===== src/rtl/tm_rb_pkg.sv =====
// Shared constants and width helpers for the reorder-buffer tag scheduler.
package tm_rb_pkg;

  localparam int NUM_TAGS_DEFAULT = 8;

  // A single-tag pool still needs a 1-bit tag so port widths stay legal.
  function automatic int tag_width(input int num_tags);
    return (num_tags > 1) ? $clog2(num_tags) : 1;
  endfunction

  function automatic int cnt_width(input int num_tags);
    return $clog2(num_tags + 1);
  endfunction

endpackage


===== src/rtl/tm_rb_scoreboard.sv =====
// Per-tag arrival bitmap: one set port (response arrival), one clear port (release).
module tm_rb_scoreboard
  import tm_rb_pkg::*;
#(
  parameter int NUM_TAGS  = NUM_TAGS_DEFAULT,
  parameter int WIDTH_TAG = tag_width(NUM_TAGS)
) (
  input  logic                 clk,
  input  logic                 rst,
  input  logic                 set_en,
  input  logic [WIDTH_TAG-1:0] set_tag,
  input  logic                 clr_en,
  input  logic [WIDTH_TAG-1:0] clr_tag,
  input  logic [WIDTH_TAG-1:0] rd_tag,
  output logic                 rd_bit,
  output logic                 set_dup,
  output logic                 set_clr_hit
);

  logic [NUM_TAGS-1:0] bits_q;
  logic [NUM_TAGS-1:0] set_mask;
  logic [NUM_TAGS-1:0] clr_mask;

  always_comb begin
    set_mask = '0;
    clr_mask = '0;
    if (set_en) set_mask[set_tag] = 1'b1;
    if (clr_en) clr_mask[clr_tag] = 1'b1;
  end

  // Clear is applied after set so a same-cycle collision leaves the entry empty.
  always_ff @(posedge clk) begin
    if (rst) bits_q <= '0;
    else     bits_q <= (bits_q | set_mask) & ~clr_mask;
  end

  assign rd_bit      = bits_q[rd_tag];
  assign set_dup     = set_en & bits_q[set_tag];
  assign set_clr_hit = set_en & clr_en & (set_tag == clr_tag);

endmodule


===== src/rtl/tm_rb_tag_scheduler.sv =====
// Circular tag allocator with in-order release of out-of-order responses
// through an externally held reorder buffer indexed by tag.
module tm_rb_tag_scheduler
  import tm_rb_pkg::*;
#(
  parameter int NUM_TAGS  = NUM_TAGS_DEFAULT,
  parameter int WIDTH_TAG = tag_width(NUM_TAGS),
  parameter int WIDTH_CNT = cnt_width(NUM_TAGS)
) (
  input  logic                 clk,
  input  logic                 rst,
  input  logic                 send_valid_in,
  input  logic                 send_ready_in,
  output logic                 send_ready_out,
  output logic [WIDTH_TAG-1:0] send_tag,
  input  logic                 receive_valid_in,
  input  logic [WIDTH_TAG-1:0] receive_tag,
  output logic                 receive_ready_out,
  output logic                 rb_wr_en,
  output logic [WIDTH_TAG-1:0] rb_wr_addr,
  output logic [WIDTH_TAG-1:0] rb_rd_addr,
  output logic                 receive_valid_out,
  input  logic                 receive_ready_in,
  output logic [WIDTH_CNT-1:0] outstanding,
  output logic                 tag_error
);

  logic [WIDTH_TAG-1:0] head_q;
  logic [WIDTH_TAG-1:0] tail_q;
  logic [WIDTH_CNT-1:0] outstanding_q;
  logic                 tag_error_q;

  logic                 full;
  logic                 empty;
  logic                 send_fire;
  logic                 rcv_fire;
  logic                 rel_fire;
  logic                 sb_head;
  logic                 sb_dup;
  logic                 sb_collide;
  logic [WIDTH_TAG-1:0] rcv_offset;
  logic                 out_of_window;
  logic                 err_hit;

  assign full  = (outstanding_q == WIDTH_CNT'(NUM_TAGS));
  assign empty = (outstanding_q == '0);

  assign send_ready_out = send_ready_in & ~full & ~rst;
  assign send_tag       = tail_q;
  assign send_fire      = send_valid_in & send_ready_out;

  // Every outstanding tag owns a buffer slot, so responses are never back-pressured.
  assign receive_ready_out = ~rst;
  assign rcv_fire          = receive_valid_in & receive_ready_out;
  assign rb_wr_en          = rcv_fire;
  assign rb_wr_addr        = receive_tag;

  assign rb_rd_addr        = head_q;
  assign receive_valid_out = sb_head & ~empty & ~rst;
  assign rel_fire          = receive_valid_out & receive_ready_in;

  tm_rb_scoreboard #(
    .NUM_TAGS (NUM_TAGS),
    .WIDTH_TAG(WIDTH_TAG)
  ) u_scoreboard (
    .clk        (clk),
    .rst        (rst),
    .set_en     (rcv_fire),
    .set_tag    (receive_tag),
    .clr_en     (rel_fire),
    .clr_tag    (head_q),
    .rd_tag     (head_q),
    .rd_bit     (sb_head),
    .set_dup    (sb_dup),
    .set_clr_hit(sb_collide)
  );

  // Distance from head wraps naturally in WIDTH_TAG bits; anything at or beyond
  // the outstanding count was never issued (or already released).
  assign rcv_offset    = receive_tag - head_q;
  assign out_of_window = (WIDTH_CNT'(rcv_offset) >= outstanding_q);
  assign err_hit       = rcv_fire & (sb_dup | out_of_window | sb_collide);

  always_ff @(posedge clk) begin
    if (rst) begin
      head_q        <= '0;
      tail_q        <= '0;
      outstanding_q <= '0;
      tag_error_q   <= 1'b0;
    end else begin
      if (send_fire) tail_q <= tail_q + 1'b1;
      if (rel_fire)  head_q <= head_q + 1'b1;
      case ({send_fire, rel_fire})
        2'b10:   outstanding_q <= outstanding_q + 1'b1;
        2'b01:   outstanding_q <= outstanding_q - 1'b1;
        default: outstanding_q <= outstanding_q;
      endcase
      if (err_hit) tag_error_q <= 1'b1;
    end
  end

  assign outstanding = outstanding_q;
  assign tag_error   = tag_error_q;

endmodule

===== config.mk =====
export PLATFORM = ihp-sg13g2
export DESIGN_NAME = tm_rb_tag_scheduler
export DESIGN_NICKNAME = d
export VERILOG_FILES = /design/src/rtl/tm_rb_pkg.sv /design/src/rtl/tm_rb_scoreboard.sv /design/src/rtl/tm_rb_tag_scheduler.sv
export SDC_FILE = /design/constraint.sdc
export NUM_CORES = 1
export LEC_CHECK = 0
export ABC_AREA = 1
export BUFFER_PORTS_ARGS = -buffer_cell sg13g2_buf_2
export CORE_ASPECT_RATIO = 0.7
export CORE_UTILIZATION = 35
export CTS_CLUSTER_DIAMETER = 40
export DETAILED_ROUTE_END_ITERATION = 8
export GPL_ROUTABILITY_DRIVEN = 0
export PLACE_DENSITY = 0.63
export SLEW_MARGIN = 20
export SYNTH_ARGS = -nofsm -noshare
export SYNTH_HDL_FRONTEND = slang
export SYNTH_SLANG_ARGS = --single-unit

===== constraint.sdc =====
create_clock -name clk -period 1.6 [get_ports clk]
set_input_delay 0 -clock clk [delete_from_list [all_inputs] [get_ports clk]]
set_output_delay 0 -clock clk [all_outputs]
set_load 0.02 [all_outputs]

===== ihp-sg13g2_excerpts/config.mk =====
# Some lines of ihp-sg13g2/config.mk
# A value set with ?= is a default, which the design's own settings replace.
export DONT_USE_CELLS += \
sg13g2_lgcp_1 \
sg13g2_sighold \
sg13g2_slgcp_1 \
sg13g2_dfrbp_2
export IO_PLACER_V ?= Metal2
export IO_PLACER_H ?= Metal3
export CORE_MARGIN ?= 17.5
export PLACE_DENSITY ?= 0.65
export MIN_ROUTING_LAYER    ?= Metal2
export MAX_ROUTING_LAYER    ?= Metal5

===== ihp-sg13g2_excerpts/tech.lef =====
# Some lines of ihp-sg13g2/lef/sg13g2_tech.lef
LAYER Metal1
  TYPE ROUTING ;
  DIRECTION HORIZONTAL ;
  PITCH 0.42 ;
  WIDTH 0.16 ;
END Metal1
LAYER Metal2
  TYPE ROUTING ;
  DIRECTION VERTICAL ;
  PITCH 0.48 ;
  WIDTH 0.20 ;
END Metal2
LAYER Metal3
  TYPE ROUTING ;
  DIRECTION HORIZONTAL ;
  PITCH 0.42 ;
  WIDTH 0.20 ;
END Metal3
LAYER Metal4
  TYPE ROUTING ;
  DIRECTION VERTICAL ;
  PITCH 0.48 ;
  WIDTH 0.20 ;
END Metal4
LAYER Metal5
  TYPE ROUTING ;
  DIRECTION HORIZONTAL ;
  PITCH 0.42 ;
  WIDTH 0.20 ;
END Metal5
# Some lines of ihp-sg13g2/lef/sg13g2_stdcell.lef
SITE CoreSite
  CLASS CORE ;
  SIZE 0.48 BY 3.78 ;
END CoreSite

===== ihp-sg13g2_excerpts/setRC.tcl =====
# Some lines of ihp-sg13g2/setRC.tcl
# kohm/um and pF/um, for estimates until the routed wires are extracted.
set_layer_rc -layer Metal2 -resistance 2.53519E-03 -capacitance 1.69121E-04
set_layer_rc -layer Metal3 -resistance 1.54329E-03 -capacitance 1.82832E-04
set_layer_rc -layer Metal4 -resistance 6.31424E-04 -capacitance 1.66454E-04
set_layer_rc -layer Metal5 -resistance 6.84051E-04 -capacitance 8.57431E-05
set_wire_rc -signal -resistance 2.07259E-03 -capacitance 1.73072E-04
set_wire_rc -clock -resistance 2.48603E-03 -capacitance 1.44812E-04

===== ihp-sg13g2_excerpts/cells.lib =====
/* An excerpt, not the whole library; the values are those that the flow read. Cells: for some kinds
   of gate, the type with the most total area after synthesis of run 1. It also covers part of the
   worst setup path after synthesis of run 1. Some of that path's arcs have their delay table, with
   only the index points near the path's slews and loads. The other tables are samples, cut to their
   first index points. Everything else is left out. */
/* ihp-sg13g2/lib/sg13g2_stdcell_typ_1p20V_25C.lib */
library (sg13g2_stdcell_typ_1p20V_25C) {
  delay_model : table_lookup;
  capacitive_load_unit (1,pf);
  leakage_power_unit : "1pW";
  time_unit : "1ns";
  voltage_unit : "1V";
  nom_temperature : 25;
  nom_voltage : 1.2;
  operating_conditions (sg13g2_stdcell_typ_1p20V_25C) {
    process : 1;
    temperature : 25;
    voltage : 1.2;
  }
  lu_table_template (TIMING_DELAY_7x7ds1) {
    variable_1 : input_net_transition;
    variable_2 : total_output_net_capacitance;
  }
  power_lut_template (passive_POWER_7x1ds1) {
    variable_1 : input_transition_time;
  }
  cell (sg13g2_a21oi_1) {
    area : 9.072;
    cell_leakage_power : 114.477;
    pin (Y) {
      direction : "output";
      function : "!((A1*A2)+B1)";
      timing () {
        related_pin : "A1";
        timing_sense : negative_unate;
        timing_type : combinational;
        cell_fall (TIMING_DELAY_7x7ds1) {
          index_1 ("0.0186, 0.0966");
          index_2 ("0.001, 0.0234");
          values ( \
            "0.0394872, 0.134277", \
            "0.0686326, 0.176287" \
          );
        }
      }
    }
    pin (A1) {
      direction : "input";
      capacitance : 0.00301392;
      rise_capacitance : 0.00298592;
      fall_capacitance : 0.00304192;
    }
    pin (A2) {
      direction : "input";
      capacitance : 0.00304949;
      rise_capacitance : 0.00309582;
      fall_capacitance : 0.00300316;
    }
    pin (B1) {
      direction : "input";
      capacitance : 0.00287829;
      rise_capacitance : 0.0029488;
      fall_capacitance : 0.00280779;
    }
  }
  cell (sg13g2_dfrbpq_1) {
    area : 48.9888;
    cell_leakage_power : 510.516;
    pin (Q) {
      direction : "output";
      function : "IQ";
      timing () {
        related_pin : "CLK";
        timing_sense : non_unate;
        timing_type : rising_edge;
        cell_fall (TIMING_DELAY_7x7ds1) {
          index_1 ("0.0186, 0.0966, 0.174");
          index_2 ("0.039, 0.0648, 0.108");
          values ( \
            "0.243731, 0.300859, 0.396453", \
            "0.281603, 0.338701, 0.434144", \
            "0.306819, 0.363899, 0.459339" \
          );
        }
      }
    }
    pin (CLK) {
      direction : "input";
      capacitance : 0.00276968;
      rise_capacitance : 0.00296935;
      fall_capacitance : 0.00253673;
      internal_power () {
        rise_power (passive_POWER_7x1ds1) {
          index_1 ("0.0186, 0.0966");
          values ( \
            "0.0110468, 0.0106605" \
          );
        }
      }
    }
    pin (D) {
      direction : "input";
      capacitance : 0.00141962;
      rise_capacitance : 0.00140953;
      fall_capacitance : 0.00142972;
    }
    pin (RESET_B) {
      direction : "input";
      capacitance : 0.00508666;
      rise_capacitance : 0.00509659;
      fall_capacitance : 0.00507838;
    }
    ff (IQ,IQN) {
      clear : "RESET_B'";
      clocked_on : "CLK";
      next_state : "D";
    }
  }
  cell (sg13g2_nand2_1) {
    area : 7.2576;
    cell_leakage_power : 81.2456;
    pin (Y) {
      direction : "output";
      function : "!(A*B)";
      timing () {
        related_pin : "A";
        timing_sense : negative_unate;
        timing_type : combinational;
        cell_rise (TIMING_DELAY_7x7ds1) {
          index_1 ("0.0186, 0.0966, 0.174, 0.3294");
          index_2 ("0.001, 0.0234");
          values ( \
            "0.022718, 0.0868603", \
            "0.0437056, 0.129513", \
            "0.0541793, 0.163308", \
            "0.0673349, 0.215685" \
          );
        }
      }
    }
    pin (A) {
      direction : "input";
      capacitance : 0.00288593;
      rise_capacitance : 0.00292764;
      fall_capacitance : 0.00284422;
    }
    pin (B) {
      direction : "input";
      capacitance : 0.00297812;
      rise_capacitance : 0.00309603;
      fall_capacitance : 0.0028602;
    }
  }
  cell (sg13g2_nand3_1) {
    area : 9.072;
    pin (Y) {
      direction : "output";
      function : "!(A*B*C)";
      timing () {
        related_pin : "A";
        timing_sense : negative_unate;
        timing_type : combinational;
        cell_fall (TIMING_DELAY_7x7ds1) {
          index_1 ("0.0186, 0.0966");
          index_2 ("0.001, 0.0234");
          values ( \
            "0.0439296, 0.180243", \
            "0.0694206, 0.217081" \
          );
        }
      }
    }
    pin (A) {
      direction : "input";
      capacitance : 0.00287977;
      rise_capacitance : 0.00291574;
      fall_capacitance : 0.0028438;
    }
    pin (B) {
      direction : "input";
      capacitance : 0.00300949;
      rise_capacitance : 0.00311491;
      fall_capacitance : 0.00290407;
    }
    pin (C) {
      direction : "input";
      capacitance : 0.00297917;
      rise_capacitance : 0.00310025;
      fall_capacitance : 0.00285809;
    }
  }
  cell (sg13g2_nand4_1) {
    area : 10.8864;
    pin (Y) {
      direction : "output";
      function : "!(A*B*C*D)";
      timing () {
        related_pin : "D";
        timing_sense : negative_unate;
        timing_type : combinational;
        cell_fall (TIMING_DELAY_7x7ds1) {
          index_1 ("0.0186, 0.0966");
          index_2 ("0.001, 0.0234");
          values ( \
            "0.0829563, 0.26089", \
            "0.108794, 0.289985" \
          );
        }
      }
    }
    pin (A) {
      direction : "input";
      capacitance : 0.00287103;
      rise_capacitance : 0.00290247;
      fall_capacitance : 0.00283958;
    }
    pin (B) {
      direction : "input";
      capacitance : 0.00301034;
      rise_capacitance : 0.00310698;
      fall_capacitance : 0.00291369;
    }
    pin (C) {
      direction : "input";
      capacitance : 0.00302907;
      rise_capacitance : 0.00313842;
      fall_capacitance : 0.00291972;
    }
    pin (D) {
      direction : "input";
      capacitance : 0.00299934;
      rise_capacitance : 0.00312127;
      fall_capacitance : 0.00287742;
    }
  }
  cell (sg13g2_nor2b_2) {
    area : 12.7008;
    pin (Y) {
      direction : "output";
      function : "!(A+!B_N)";
      timing () {
        related_pin : "B_N";
        timing_sense : positive_unate;
        timing_type : combinational;
        cell_rise (TIMING_DELAY_7x7ds1) {
          index_1 ("0.0186, 0.0966, 0.174");
          index_2 ("0.001, 0.0468");
          values ( \
            "0.0785573, 0.213982", \
            "0.116584, 0.252127", \
            "0.14183, 0.278166" \
          );
        }
      }
    }
    pin (A) {
      direction : "input";
      capacitance : 0.00567165;
      rise_capacitance : 0.00582798;
      fall_capacitance : 0.00551533;
    }
    pin (B_N) {
      direction : "input";
      capacitance : 0.00268047;
      rise_capacitance : 0.00272502;
      fall_capacitance : 0.00263592;
    }
  }
  cell (sg13g2_nor3_1) {
    area : 9.072;
    cell_leakage_power : 95.0841;
    pin (Y) {
      direction : "output";
      function : "!(A+B+C)";
    }
    pin (A) {
      direction : "input";
      capacitance : 0.00301098;
      rise_capacitance : 0.00297013;
      fall_capacitance : 0.00305182;
    }
    pin (B) {
      direction : "input";
      capacitance : 0.00302226;
      rise_capacitance : 0.00301265;
      fall_capacitance : 0.00303188;
    }
    pin (C) {
      direction : "input";
      capacitance : 0.00289876;
      rise_capacitance : 0.00297618;
      fall_capacitance : 0.00282134;
    }
  }
}

**Word level (Yosys, flattened, before mapping)**

Index checks and enable logic that the tools add are counted.

- Flip-flop bits (word level): 19
- Output and inout bits: 18
- Word-level logic and storage cells: 53

- Add/sub/neg operators: 5
- $lt $le $gt $ge: 5
- Equal/unequal tests: 4
- Multiplexer cells: 11
- Bitwise operators: 19
- Reduce and logical (&&, ||, !) cells: 4

Operator list:

| operator | number |
|---|---|
| two-way mux 8 bit | 2 |
| AND 1 bit | 11 |
| AND 8 bit | 1 |
| less-than comparator 3 x 4 -> 1 bit, second input constant | 2 |
| inverter 8 bit | 1 |
| bitwise OR 8 bit | 1 |
| case mux 4 bit (2 select lines) | 1 |
| adder 3 x 1 -> 3 bit, second input constant | 2 |
| binary-select mux 1 bit (select 3 bit) | 2 |
| demux 1 bit (select 3 bit) | 2 |
| >= comparator 3 x 1 -> 1 bit, second input constant | 2 |
| adder 4 x 1 -> 4 bit, second input constant | 1 |
| equality test 4 bit, second input constant | 1 |
| >= comparator 3 x 4 -> 1 bit | 1 |
| logical NOT 4 bit | 1 |
| two-way mux 1 bit | 4 |
| subtractor 4 x 1 -> 4 bit, second input constant | 1 |
| equality test 3 bit | 1 |
| inverter 1 bit | 3 |
| subtractor 3 bit | 1 |
| equality test 2 x 1 -> 1 bit, second input constant | 1 |
| equality test 2 bit, second input constant | 1 |
| logical AND 1 bit | 2 |
| bitwise OR 1 bit | 2 |
| nonzero test 2 bit | 1 |

**Logic depth before layout (Yosys ltp)**

Gate-level depths: netlist of run 1.

- Depth after elaboration: 9
- Gate-level depth with buffers: 15

**Hierarchy**

A second synthesis of run 1 with hierarchy kept.

- Cells, all modules: 198
- Area, all modules: 2467.6 sq um

Modules (own cells, without submodules):

| module | times used | cells an instance | area an instance (sq um) | sequential area each (sq um) |
|---|---|---|---|---|
| tm_rb_tag_scheduler | 1 | 108 | 1368.1 | 538.9 |
| tm_rb_scoreboard | 1 | 90 | 1099.5 | 391.9 |

**Least setup slack after synthesis of run 1**

OpenSTA, ideal clock, no wires.

- Path kind: reg2reg
- From: register outstanding_q[0] (netlist: outstanding[0])
- To: register outstanding_q[3] (netlist: outstanding[3])
- Setup time: 0.119 ns
- Arrival time: 1.232 ns
- Required time: 1.481 ns
- Path slack: 0.249 ns
- Cell stages (with the launch flop): 11
- Clock period less this slack: 1.351 ns
- Cells stage by stage: dfrbpq_1 -> nor3_2 -> a21oi_1 -> nand2_1 -> nand4_1 -> nand2_1 -> nand3_1 -> nand2_1 -> nand3_1 -> nand2_1 -> nor2b_2

- Cells in the longest elaborated chain, start to end: 7
- Elaborated cells on any way between the ends: 16
- Classes of those cells: add/sub: 2; eq/ne: 3; mux: 1; bitwise: 8; reduce/logical: 2

RTL lines:

| item | RTL line | RTL |
|---|---|---|
| from (decl) | tm_rb_tag_scheduler.sv:30 | `logic [WIDTH_CNT-1:0] outstanding_q;` |
| from (signal assigned) | tm_rb_tag_scheduler.sv:94 | `2'b10: outstanding_q <= outstanding_q + 1'b1;` |
| from (signal assigned) | tm_rb_tag_scheduler.sv:95 | `2'b01: outstanding_q <= outstanding_q - 1'b1;` |
| from (signal assigned) | tm_rb_tag_scheduler.sv:96 | `default: outstanding_q <= outstanding_q;` |
| equality test 4 bit * | tm_rb_tag_scheduler.sv:45 | `assign full = (outstanding_q == WIDTH_CNT'(NUM_TAGS));` |
| inverter 1 bit * | tm_rb_tag_scheduler.sv:48 | `assign send_ready_out = send_ready_in & ~full & ~rst;` |
| AND 1 bit * (2 in a row) | tm_rb_tag_scheduler.sv:48 |  |
| named net send_ready_out | tm_rb_tag_scheduler.sv:14 | `output logic send_ready_out,` |
| AND 1 bit * | tm_rb_tag_scheduler.sv:50 | `assign send_fire = send_valid_in & send_ready_out;` |
| equality test 2 x 1 -> 1 bit / equality test 2 bit (equally long branches) | tm_rb_tag_scheduler.sv:93 | `case ({send_fire, rel_fire})` |
| case mux 4 bit (2 select lines) / nonzero test 2 bit (equally long branches) | n/a |  |

The timed path passes the listed nets; every way through them passes the cells marked *.
A chain may end at the register's enable or synchronous reset.

**Worst setup path after layout of run 1**

- From: register head_q[1] (netlist: rb_rd_addr[1])
- To: register head_q[2] (netlist: rb_rd_addr[2])

- Cells in the longest elaborated chain, start to end: 5
- Elaborated cells on any way between the ends: 6
- Classes of those cells: add/sub: 1; mux: 2; bitwise: 3

RTL lines:

| item | RTL line | RTL |
|---|---|---|
| from (decl) | tm_rb_tag_scheduler.sv:28 | `logic [WIDTH_TAG-1:0] head_q;` |
| from (signal assigned) | tm_rb_tag_scheduler.sv:92 | `if (rel_fire) head_q <= head_q + 1'b1;` |
| binary-select mux 1 bit (select 3 bit) | tm_rb_scoreboard.sv:37 | `assign rd_bit = bits_q[rd_tag];` |
| two-way mux 1 bit (implied by the code) | tm_rb_scoreboard.sv:37 |  |
| AND 1 bit (2 in a row) | tm_rb_tag_scheduler.sv:59 | `assign receive_valid_out = sb_head & ~empty & ~rst;` |
| AND 1 bit | tm_rb_tag_scheduler.sv:60 | `assign rel_fire = receive_valid_out & receive_ready_in;` |

Several ways; a longest one is shown, not always the timed one. The select of a mux whose other input is x is not followed.

**The excerpt's cells in the synthesized netlist of run 1**

Instances and area:

| cell | number | area (sq um) |
|---|---|---|
| dfrbpq_1 | 19 | 930.8 |
| a21oi_1 | 22 | 199.6 |
| nand2_1 | 27 | 196.0 |
| nor3_1 | 15 | 136.1 |
| nand3_1 | 8 | 72.6 |
| nand4_1 | 2 | 21.8 |
| nor2b_2 | 1 | 12.7 |
| other types (20) | 85 | 785.5 |
| total | 179 | 2355.0 |

**Cell delays on the worst setup path before layout of run 1**

OpenSTA, ideal clock, no wires.

- Path kind: reg2reg
- Clock arrival at the launching flip-flop: 0.0000 ns

Arc by arc:

| cell | arc | transitions | input transition (ns) | output load (pF) | arc delay (ns) | output arrival (ns) |
|---|---|---|---|---|---|---|
| dfrbpq_1 | CLK to Q | rise to fall | 0.0000 | 0.0442 | 0.2462 | 0.2462 |
| nor3_2 | A to Y | fall to rise | 0.1406 | 0.0060 | 0.1262 | 0.3725 |
| a21oi_1 | A1 to Y | rise to fall | 0.0888 | 0.0228 | 0.1694 | 0.5419 |
| nand2_1 | A to Y | fall to rise | 0.1557 | 0.0060 | 0.0750 | 0.6170 |
| nand4_1 | D to Y | rise to fall | 0.0600 | 0.0104 | 0.1720 | 0.7890 |
| nand2_1 | A to Y | fall to rise | 0.1523 | 0.0062 | 0.0751 | 0.8641 |
| nand3_1 | B to Y | rise to fall | 0.0601 | 0.0082 | 0.1124 | 0.9765 |
| nand2_1 | A to Y | fall to rise | 0.1038 | 0.0058 | 0.0636 | 1.0401 |
| nand3_1 | A to Y | rise to fall | 0.0559 | 0.0028 | 0.0678 | 1.1079 |
| nand2_1 | A to Y | fall to rise | 0.0552 | 0.0027 | 0.0383 | 1.1462 |
| nor2b_2 | B_N to Y | rise to rise | 0.0300 | 0.0014 | 0.0854 | 1.2315 |

- Arrival time: 1.2315 ns
- Required time: 1.4809 ns
- Path slack: 0.2494 ns

==> results.md, run 1 <==
- Metal4 wire length: 81 um
- Cell taking the most area after synthesis: dfrbpq_1
- Gate Count Post-Synth: 179
- Clock sinks: 19
- Buffers and inverters on the worst path: 4
- Hold crit path type: in -> reg
- Num ports: 27
- Initial antenna violation count: 0
- Max-fanout violation count: 0
- Final ANT Viol Nets: 0
- Critical Path Max Stage Delay: 0.23 ns
- Startpoint Class: flop
- Worst skew pair latency: 0.19 ns
- Critical Path Sink Type: flop
- CTS buffer count: 5
- CTS root buffer: buf_4
- Levels on crit path: 13
- Post-Syn Area: 2360 um^2
- Fin crit share: 0.896
- Final setup viols: 0
- CP Cell Sequence: buf_2 -> nand2_2 -> nor3_2 -> nor2_1 -> nand3_1 -> nand3_1 -> nor2_1 -> inv_1 -> nor2_2 -> inv_1 -> nor2_1 -> inv_1 -> a21oi_1
- CP arrival: 1.50 ns
- Synth warnings: 1
- WL per Instance: 21.0 um
- Residual DRC count: 0
- Final wirelength: 4.88 mm
- CP Max Fanout: 6
- Largest net degree at the start of global routing: 9
- Synth top area cells: dfrbpq_1 40%, a21oi_1 8.5%, nand2_1 8.3%, nor3_1 5.8%, inv_1 5.5%
- Router iterations before antenna repair: 4
- R2r worst-path depth: 13
- Placed Cells: 224
- Die X: 133 um
- Lkg Pwr: 220 nW
- Ant. Diodes: 0
- PwrDens: 348 nW/um^2
- Final Skew: 0.00362 ns
- Final Critical Period: 1.43 ns
- Peak VDD IR: 2500 uV
- Syn-to-layout area delta: 17.8%
- H-tree Lvls: 2
- NumNets Final: 243
- Count of cell types in the netlist: 27
- Fmax: 698 MHz
- Initial DRC Count: 53
- Mean post-synth cell area: 13.2 um^2
- TNS Setup: 0 ns
- Final Max Slew Viols: 0
- Max_cap viols: 0
- GR Util All Layers: 0.0523
- # Taps: 0
- Post-synthesis sequential area ratio: 0.395
- Clock slew at reported path FFs: 0.04 ns
- Routed via count: 1250
- Initial Util: 0.376
- Core ar.: 6260 um^2
- Gr ovfl total: 0
- WL Metal3: 2.58 mm
- Outcome: completed
- Slowest-stage cell, CP: dfrbpq_1
- DP Wirelength: 4.04 mm
- Worst slew pin tran: 0.199 ns
- Hold Crit Depth: 4
- Buffers on Ports: 26
- Yosys reg bits: 19
- Post-synth top flop: dfrbpq_1
- Final Non-Filler Cells: 233
- Max Root-Sink Buffers: 2
- CP delay by family, top: simple AND/OR/NAND/NOR gates
- CTS tree: built
- Hold Fails Final Rpt: 0
- Share of layout cells above drive strength 1: 0.202
- Die Y-Extent: 104 um
- FP Rows: 17
- Unrepaired setup endpoints after global routing: false
- Die area: 13800 um^2
- Number of global-route vias before repair: 1350
- Yosys top cell area share: 0.395
- WL Metal2: 2.23 mm
- Fillers: 433
- Slew HR: 0.921
- Vias/cell: 5.36
- First-pass GRT wire length: 7.80 mm
- Crit path required time: 1.66 ns
- Critical path class: reg -> reg
## where the power goes
group	switching [W]	internal [W]
clock network	0.000114	0.000117
logic	0.0000501	0.0000280
registers	0.00000430	0.000653
## layout make-up
class	count	area, um^2	area share
tie cells	19	138	0.0497
multi-input cells	124	1120	0.404
clock inverters	1	5.44	0.00196
repair buffers	39	350	0.126
flip-flops and latches	19	933	0.336
inverters	26	156	0.0562
clock buffers	5	72.6	0.0262
## worst register-to-register path, stage delays in order (launching register included)
cell	delay, ns
dfrbpq_1	0.23
buf_2	0.14
nand2_2	0.08
nor3_2	0.07
nor2_1	0.04
nand3_1	0.07
nand3_1	0.16
nor2_1	0.12
inv_1	0.09
nor2_2	0.07
inv_1	0.06
nor2_1	0.08
inv_1	0.04
a21oi_1	0.06
## placed cells by master, fill, tap and decap left out, types with 3 or more instances in the layout
cell      instances
nand2_1          27
buf_1             9
and2_1            3
a21oi_1          22
o21ai_1           8
tiehi            19
nand2_2           3
xnor2_1           4
buf_4             6
a22oi_1           3
nor3_1           15
dfrbpq_1         18
nand3_1           8
inv_1            25
nor2_2            4
buf_2            28
nor2_1           16
## final timing paths
kind / start / to / slack (ns)
worst min register to register: send_tag[2] / send_tag[2] / 0.29
worst min-delay path: receive_tag[0] / u_scoreboard.bits_q[0] / 0.12
worst max-delay path: rb_rd_addr[1] / rb_rd_addr[2] / 0.17
worst max register to register: rb_rd_addr[1] / rb_rd_addr[2] / 0.17
## Yosys cell counts (2+ instances only)
master,n
nor2b_1,2
dfrbpq_1,19
nand2_1,27
inv_1,24
nand4_1,2
nor2_1,16
a22oi_1,3
nand2_2,3
o21ai_1,8
xnor2_1,4
buf_4,3
nor3_2,2
a21oi_1,22
and2_1,3
nand3_1,8
nor4_1,2
nor2_2,4
nor3_1,15
buf_1,4
## routing by layer
layer,share of wire,global-route usage,vias up
Metal5,0,0,-
Metal4,0.017,0,0
Metal3,0.53,0.0979,17
Metal2,0.46,0.113,550
Metal1,-,-,683
## sequential cells by signal, summed over array words and instances (netlist names)
register	count
send_tag	3
outstanding	4
u_scoreboard.bits_q	8
rb_rd_addr	3
tag_error	1
## timing repair
| item | 4_1_cts | 5_1_grt |
|---|---|---|
| setup buffers | 0 | 2 |
| endpoints found under the setup margin | 0 | 4 |
| hold buffers | 1 | 0 |
| hold endpoints to repair | 1 | 0 |
| gates resized for setup | 0 | 2 |
## logic make-up after synthesis
kind of cell	synth area share
XOR/XNOR	0.0247
other	0.00308
buffers and inverters	0.126
AO/OA/AOI/OAI	0.135
AND/OR/NAND/NOR	0.316
flip-flops	0.395
## stage by stage
step | total power, W | utilization | setup WS (ns) | hold WS (ns) | cell area, um^2
3_5_place_dp | 0.000741 | 0.425 | 0.136 | 0.157 | 2660
3_3_place_gp | 0.000741 | 0.425 | 0.154 | 0.159 | 2660
2_1_floorplan | 0.000713 | - | 0.249 | 0.0914 | 2490
5_1_grt | 0.00101 | 0.443 | 0.0126 | 0.121 | 2770
6_report | 0.000967 | 0.443 | 0.167 | 0.121 | 2770
4_1_cts | 0.000979 | 0.440 | 0.120 | 0.105 | 2750
No activity file was read; power rests on OpenSTA's default activity.
==> run 2, diff against run 1 <==
--- a/config.mk
+++ b/config.mk
@@ -6,13 +6,14 @@
 export NUM_CORES = 1
 export LEC_CHECK = 0
 export ABC_AREA = 1
-export BUFFER_PORTS_ARGS = -buffer_cell sg13g2_buf_2
+export BUFFER_PORTS_ARGS = -buffer_cell sg13g2_buf_1
 export CORE_ASPECT_RATIO = 0.7
 export CORE_UTILIZATION = 35
 export CTS_CLUSTER_DIAMETER = 40
 export DETAILED_ROUTE_END_ITERATION = 8
 export GPL_ROUTABILITY_DRIVEN = 0
 export PLACE_DENSITY = 0.63
+export SETUP_SLACK_MARGIN = 0.5
 export SLEW_MARGIN = 20
 export SYNTH_ARGS = -nofsm -noshare
 export SYNTH_HDL_FRONTEND = slang
==> results.md, run 2 (synthesis gave the netlist of run 1 again) <==
- Final Critical Period: 1.42 ns
- FP Rows: 17
- Critical path endpoint: outstanding[0]
- Max Root-Sink Buffers: 2
- Ant. Diodes: 0
- First-pass GRT wire length: 7.98 mm
- Initial antenna violation count: 0
- Fillers: 413
- WL Metal2: 2.63 mm
- Initial DRC Count: 71
- Hold buffer count at CTS: 0
- Max_cap viols: 0
- CTS tree: built
- Critical Path Sink Type: flop
- Metal4 wire length: 68 um
- Die X: 133 um
- Vias/cell: 5.20
- Share of layout cells above drive strength 1: 0.221
- RR Endpoint: outstanding[0]
- Startpoint Class: flop
- Pre-CTS setup slack: 0.195 ns
- CTS root buffer: buf_4
- TNS Setup: 0 ns
- Worst slew pin tran: 0.196 ns
- Core ar.: 6260 um^2
- Num ports: 27
- CP arrival: 1.49 ns
- Initial Util: 0.376
- GR Util All Layers: 0.0526
- Fin util: 0.475
- WL Metal3: 2.47 mm
- PwrDens: 326 nW/um^2
- Hold_ws: 0.101 ns
- DP Wirelength: 4.00 mm
- CTS buffer count: 5
- Most frequent cells in the layout: 46 x buf_1, 23 x nand2_1, 21 x inv_1
- Worst r2r src: rb_rd_addr[0]
- NumNets Final: 259
- Die Y-Extent: 104 um
- Final setup viols: 0
- Final wirelength: 5.17 mm
- Slew HR: 0.922
- Clock slew at reported path FFs: 0.05 ns
- Hold crit path type: in -> reg
- Outcome: completed
- Syn-to-layout area delta: 26.2%
- # Taps: 0
- Router iterations before antenna repair: 4
- Clock sinks: 19
- Commonest non-fill, non-tap cell in the layout: buf_1
- Final Max Slew Viols: 0
- Critical path startpoint: rb_rd_addr[0]
- Routed via count: 1294
- Unrepaired setup endpoints after global routing: true
- CP Max Fanout: 7
- H-tree Lvls: 2
- Biggest register: u_scoreboard.bits_q
- Min setup slack post-route: 0.177 ns
- Number of global-route vias before repair: 1307
- Max reg flops: 8
- Fmax: 703 MHz
- R2r worst-path depth: 13
- Die area: 13800 um^2
- Hold Fails Final Rpt: 0
- Largest net degree at the start of global routing: 9
- Peak VDD IR: 3990 uV
- Crit path required time: 1.67 ns
- Critical path class: reg -> reg
- Worst skew pair latency: 0.19 ns
- Gr ovfl total: 0
- Final Skew: 0.00766 ns
- Buffers on Ports: 26
- Fin crit share: 0.889
- Max-fanout violation count: 0
- Final ANT Viol Nets: 0
- Lkg Pwr: 210 nW
- WL per Instance: 20.8 um
- R2R Setup Slk: 0.18 ns
- Residual DRC count: 0
run 2: changes by cell type in the layout (fill, tap and decap cells not counted), moves of 4 or more:
cell / change
buf_1: +37
buf_2: -21
dfrbpq_1: -4
dfrbpq_2: +4
inv_1: -4
nand2_1: -4
nand2_2: +4
nor2_1: -7
nor2_2: +7
nor3_1: -5
nor3_2: +5
run 2: how the worst min path moves through the flow:
stage              startpoint             end  slack, ns  cells after the start
2_1_floorplan   send_ready_in  send_ready_out       0.08                      2
3_3_place_gp   receive_tag[0]   rb_wr_addr[0]       0.22                      2
3_5_place_dp   receive_tag[0]   rb_wr_addr[0]       0.22                      2
4_1_cts                   rst   rb_rd_addr[0]       0.11                      4
5_1_grt         send_valid_in     send_tag[0]       0.10                      5
6_report        send_valid_in     send_tag[0]       0.10                      5
run 2: stage by stage:
step                std cells  power (W)  instance area [um^2]
detailed placement        222   0.000738                  2610
global route              249    0.00101                  2970
finish                    249   0.000970                  2970
CTS                       238   0.000971                  2790
global placement          222   0.000737                  2610
floorplan                 197   0.000714                  2510
run 2: where the power goes:
group / internal, W / total, W / switching, W
Clock: 0.000117 / 0.000233 / 0.000116
Combinational: 0.0000256 / 0.0000780 / 0.0000524
Sequential: 0.000654 / 0.000659 / 0.00000537
run 2: cell type report:
cell class / instances / area, um^2 / area share
clock buffer: 5 / 72.6 / 0.0244
clock inverter: 1 / 5.44 / 0.00183
inverter: 26 / 167 / 0.0562
multi-input combinational: 124 / 1210 / 0.408
sequential: 19 / 940 / 0.316
tie: 19 / 138 / 0.0464
timing repair buffer: 55 / 435 / 0.147
run 2: timing repair:
item,CTS,global route
pin swaps,3,11
setup buffers,10,11
resized for setup,6,25
setup endpoints to repair,16,19
run 2: worst max-delay path, stage by stage, from the launching register on:
cell and delay (ns):
dfrbpq_2 0.26, buf_1 0.10, nand2_1 0.06, nor3_2 0.08, nor2_2 0.05, nand3_1 0.06, nand3_1 0.18, buf_2 0.13
nand2_2 0.03, and2_2 0.10, buf_2 0.09, inv_4 0.03, o21ai_1 0.08, a21oi_1 0.04
run 2: per-layer routing:
| layer | GRT usage | vias to the layer above | share of wire |
|---|---|---|---|
| Metal5 | 0 | - | 0 |
| Metal4 | 0 | 0 | 0.013 |
| Metal3 | 0.0948 | 17 | 0.48 |
| Metal2 | 0.118 | 562 | 0.51 |
| Metal1 | - | 715 | - |
==> run 3, diff against run 2 <==
==> constraint.sdc (replaced) <==
create_clock -name clk -period 1.6 [get_ports clk]
set_input_delay 0 -clock clk [delete_from_list [all_inputs] [get_ports clk]]
set_output_delay 0 -clock clk [all_outputs]
set_load 0.01 [all_outputs]
==> results.md, run 3 (synthesis gave the netlist of run 1 again) <==
- Outcome: completed
- Final Max Slew Viols: 0
- CP arrival: 1.42 ns
- Hold crit path type: in -> reg
- H-tree Lvls: 2
- CP Cell Sequence: inv_8 -> nand2_2 -> nor2b_2 -> nor2_2 -> nand3_1 -> buf_1 -> buf_1 -> buf_1 -> buf_1 -> buf_1 -> buf_1 -> and2_1 -> buf_2
- Clock slew at reported path FFs: 0.05 ns
- Largest net degree at the start of global routing: 9
- Final wirelength: 5.59 mm
- Crit path required time: 1.60 ns
- Syn-to-layout area delta: 32.4%
- Final Skew: 0.00305 ns
- Max-fanout violation count: 0
- Final Critical Period: 1.42 ns
- Initial Util: 0.376
- TNS Setup: 0 ns
- Buffers and inverters on the worst path: 8
- Peak VDD IR: 6000 uV
- Critical Path Sink Type: primary output
- Slew HR: 0.918
- Critical path class: reg -> out
- Cell mode on critical path: buf_1
- Biggest register: u_scoreboard.bits_q
- Residual DRC count: 0
- DP Wirelength: 3.92 mm
- Max Root-Sink Buffers: 2
- Die Y-Extent: 104 um
- Vias/cell: 5.34
- Fin crit share: 0.887
- CTS tree: built
- Final ANT Viol Nets: 0
- Slowest-stage cell, CP: dfrbpq_2
- Commonest non-fill, non-tap cell in the layout: buf_1
- CP delay by family, top: buffers and inverters
- Worst skew pair latency: 0.18 ns
- Startpoint Class: flop
- Final instance area: 3120 um^2
- Number of global-route vias before repair: 1432
- # Taps: 0
- WL Metal2: 2.63 mm
- Gr ovfl total: 0
- Num ports: 27
- Die area: 13800 um^2
- Hold buffer count at CTS: 0
- Ant. Diodes: 0
- WL Metal3: 2.73 mm
- CTS root buffer: buf_4
- Buffers on Ports: 26
- Router iterations before antenna repair: 4
- PwrDens: 313 nW/um^2
- Metal4 wire length: 229 um
- NumNets Final: 266
- Max reg flops: 8
- Routed via count: 1372
- Share of layout cells above drive strength 1: 0.265
- CTS buffer count: 5
- Initial antenna violation count: 0
- Worst slew pin tran: 0.205 ns
- Final setup viols: 0
- GR Util All Layers: 0.0571
- Initial DRC Count: 87
- Hold Fails Final Rpt: 0
- Unrepaired setup endpoints after global routing: true
- Die X: 133 um
- Clock sinks: 19
- Max_cap viols: 0
- Critical Path Max Stage Delay: 0.25 ns
- CP Max Fanout: 7
- WL per Instance: 21.8 um
- FP Rows: 17
- Fmax: 705 MHz
- First-pass GRT wire length: 8.81 mm
- Post-DP Area: 2600 um^2
- Core ar.: 6260 um^2
- Most frequent cells in the layout: 53 x buf_1, 20 x nand2_1, 19 x inv_1, 19 x tiehi, 17 x a21oi_1
- Lkg Pwr: 205 nW
## run 3: changes by cell type in the layout (fill, tap and decap cells not counted), sizes merged
| cell | before | now |
|---|---|---|
| buf | 60 | 68 |
## run 3: worst paths after layout
path	start	end	slack (ns)	cells after the start
worst max-delay path	rb_rd_addr[0]	receive_valid_out	0.18	13
worst min-delay path	rst	outstanding[1]	0.03	2
worst max register to register	rb_rd_addr[0]	outstanding[3]	0.22	13
worst min register to register	send_tag[2]	send_tag[2]	0.29	1
## run 3: power by group
group / total, W / internal, W / switching, W
clock: 0.000243 / 0.000124 / 0.000119
sequential: 0.000660 / 0.000654 / 0.00000629
combinational: 0.0000722 / 0.0000242 / 0.0000479
## run 3: area by class of cell
cell class                 instances  area, um^2
clock buffer                       6        79.8
clock inverter                     1        5.44
fill                             406        3140
inverter                          26         171
multi-input combinational        124        1270
sequential                        19         942
tie                               19         138
timing repair buffer              62         512
## run 3: worst reg2reg max path, stage delays in order (launching register included)
cell and delay, ns:
dfrbpq_2 0.25, inv_8 0.05, nand2_2 0.04, nor2b_2 0.08, nor2_2 0.06, nand3_1 0.14, nand3_1 0.12, buf_1 0.09
nand2_1 0.05, and2_2 0.11, nor2_2 0.08, nand3_1 0.08, nand2_1 0.04, nor2b_2 0.09
## run 3: metrics by stage
stage	hold WS, ns	std cells	utilization	worst slack (ns)	power, W
after floorplan	0.0669	197	-	0.336	0.000709
after detailed placement	0.190	222	0.415	0.215	0.000732
after global placement	0.188	222	0.415	0.221	0.000732
final	0.0288	257	0.498	0.181	0.000976
after global routing	0.0274	257	0.498	0.0803	0.00101
after CTS	0.0200	252	0.475	0.268	0.000979
## run 3: timing repair
item,in CTS,in global routing
gates resized for setup,28,22
setup endpoints to repair,17,19
setup buffers,23,5
pin swaps,13,11
## run 3: routing by layer
| metal | up-vias | part of all wire | global-route usage |
|---|---|---|---|
| Metal2 | 592 | 0.47 | 0.128 |
| Metal1 | 730 | - | - |
| Metal5 | - | 0 | 0 |
| Metal4 | 0 | 0.041 | 0.000344 |
| Metal3 | 50 | 0.49 | 0.103 |
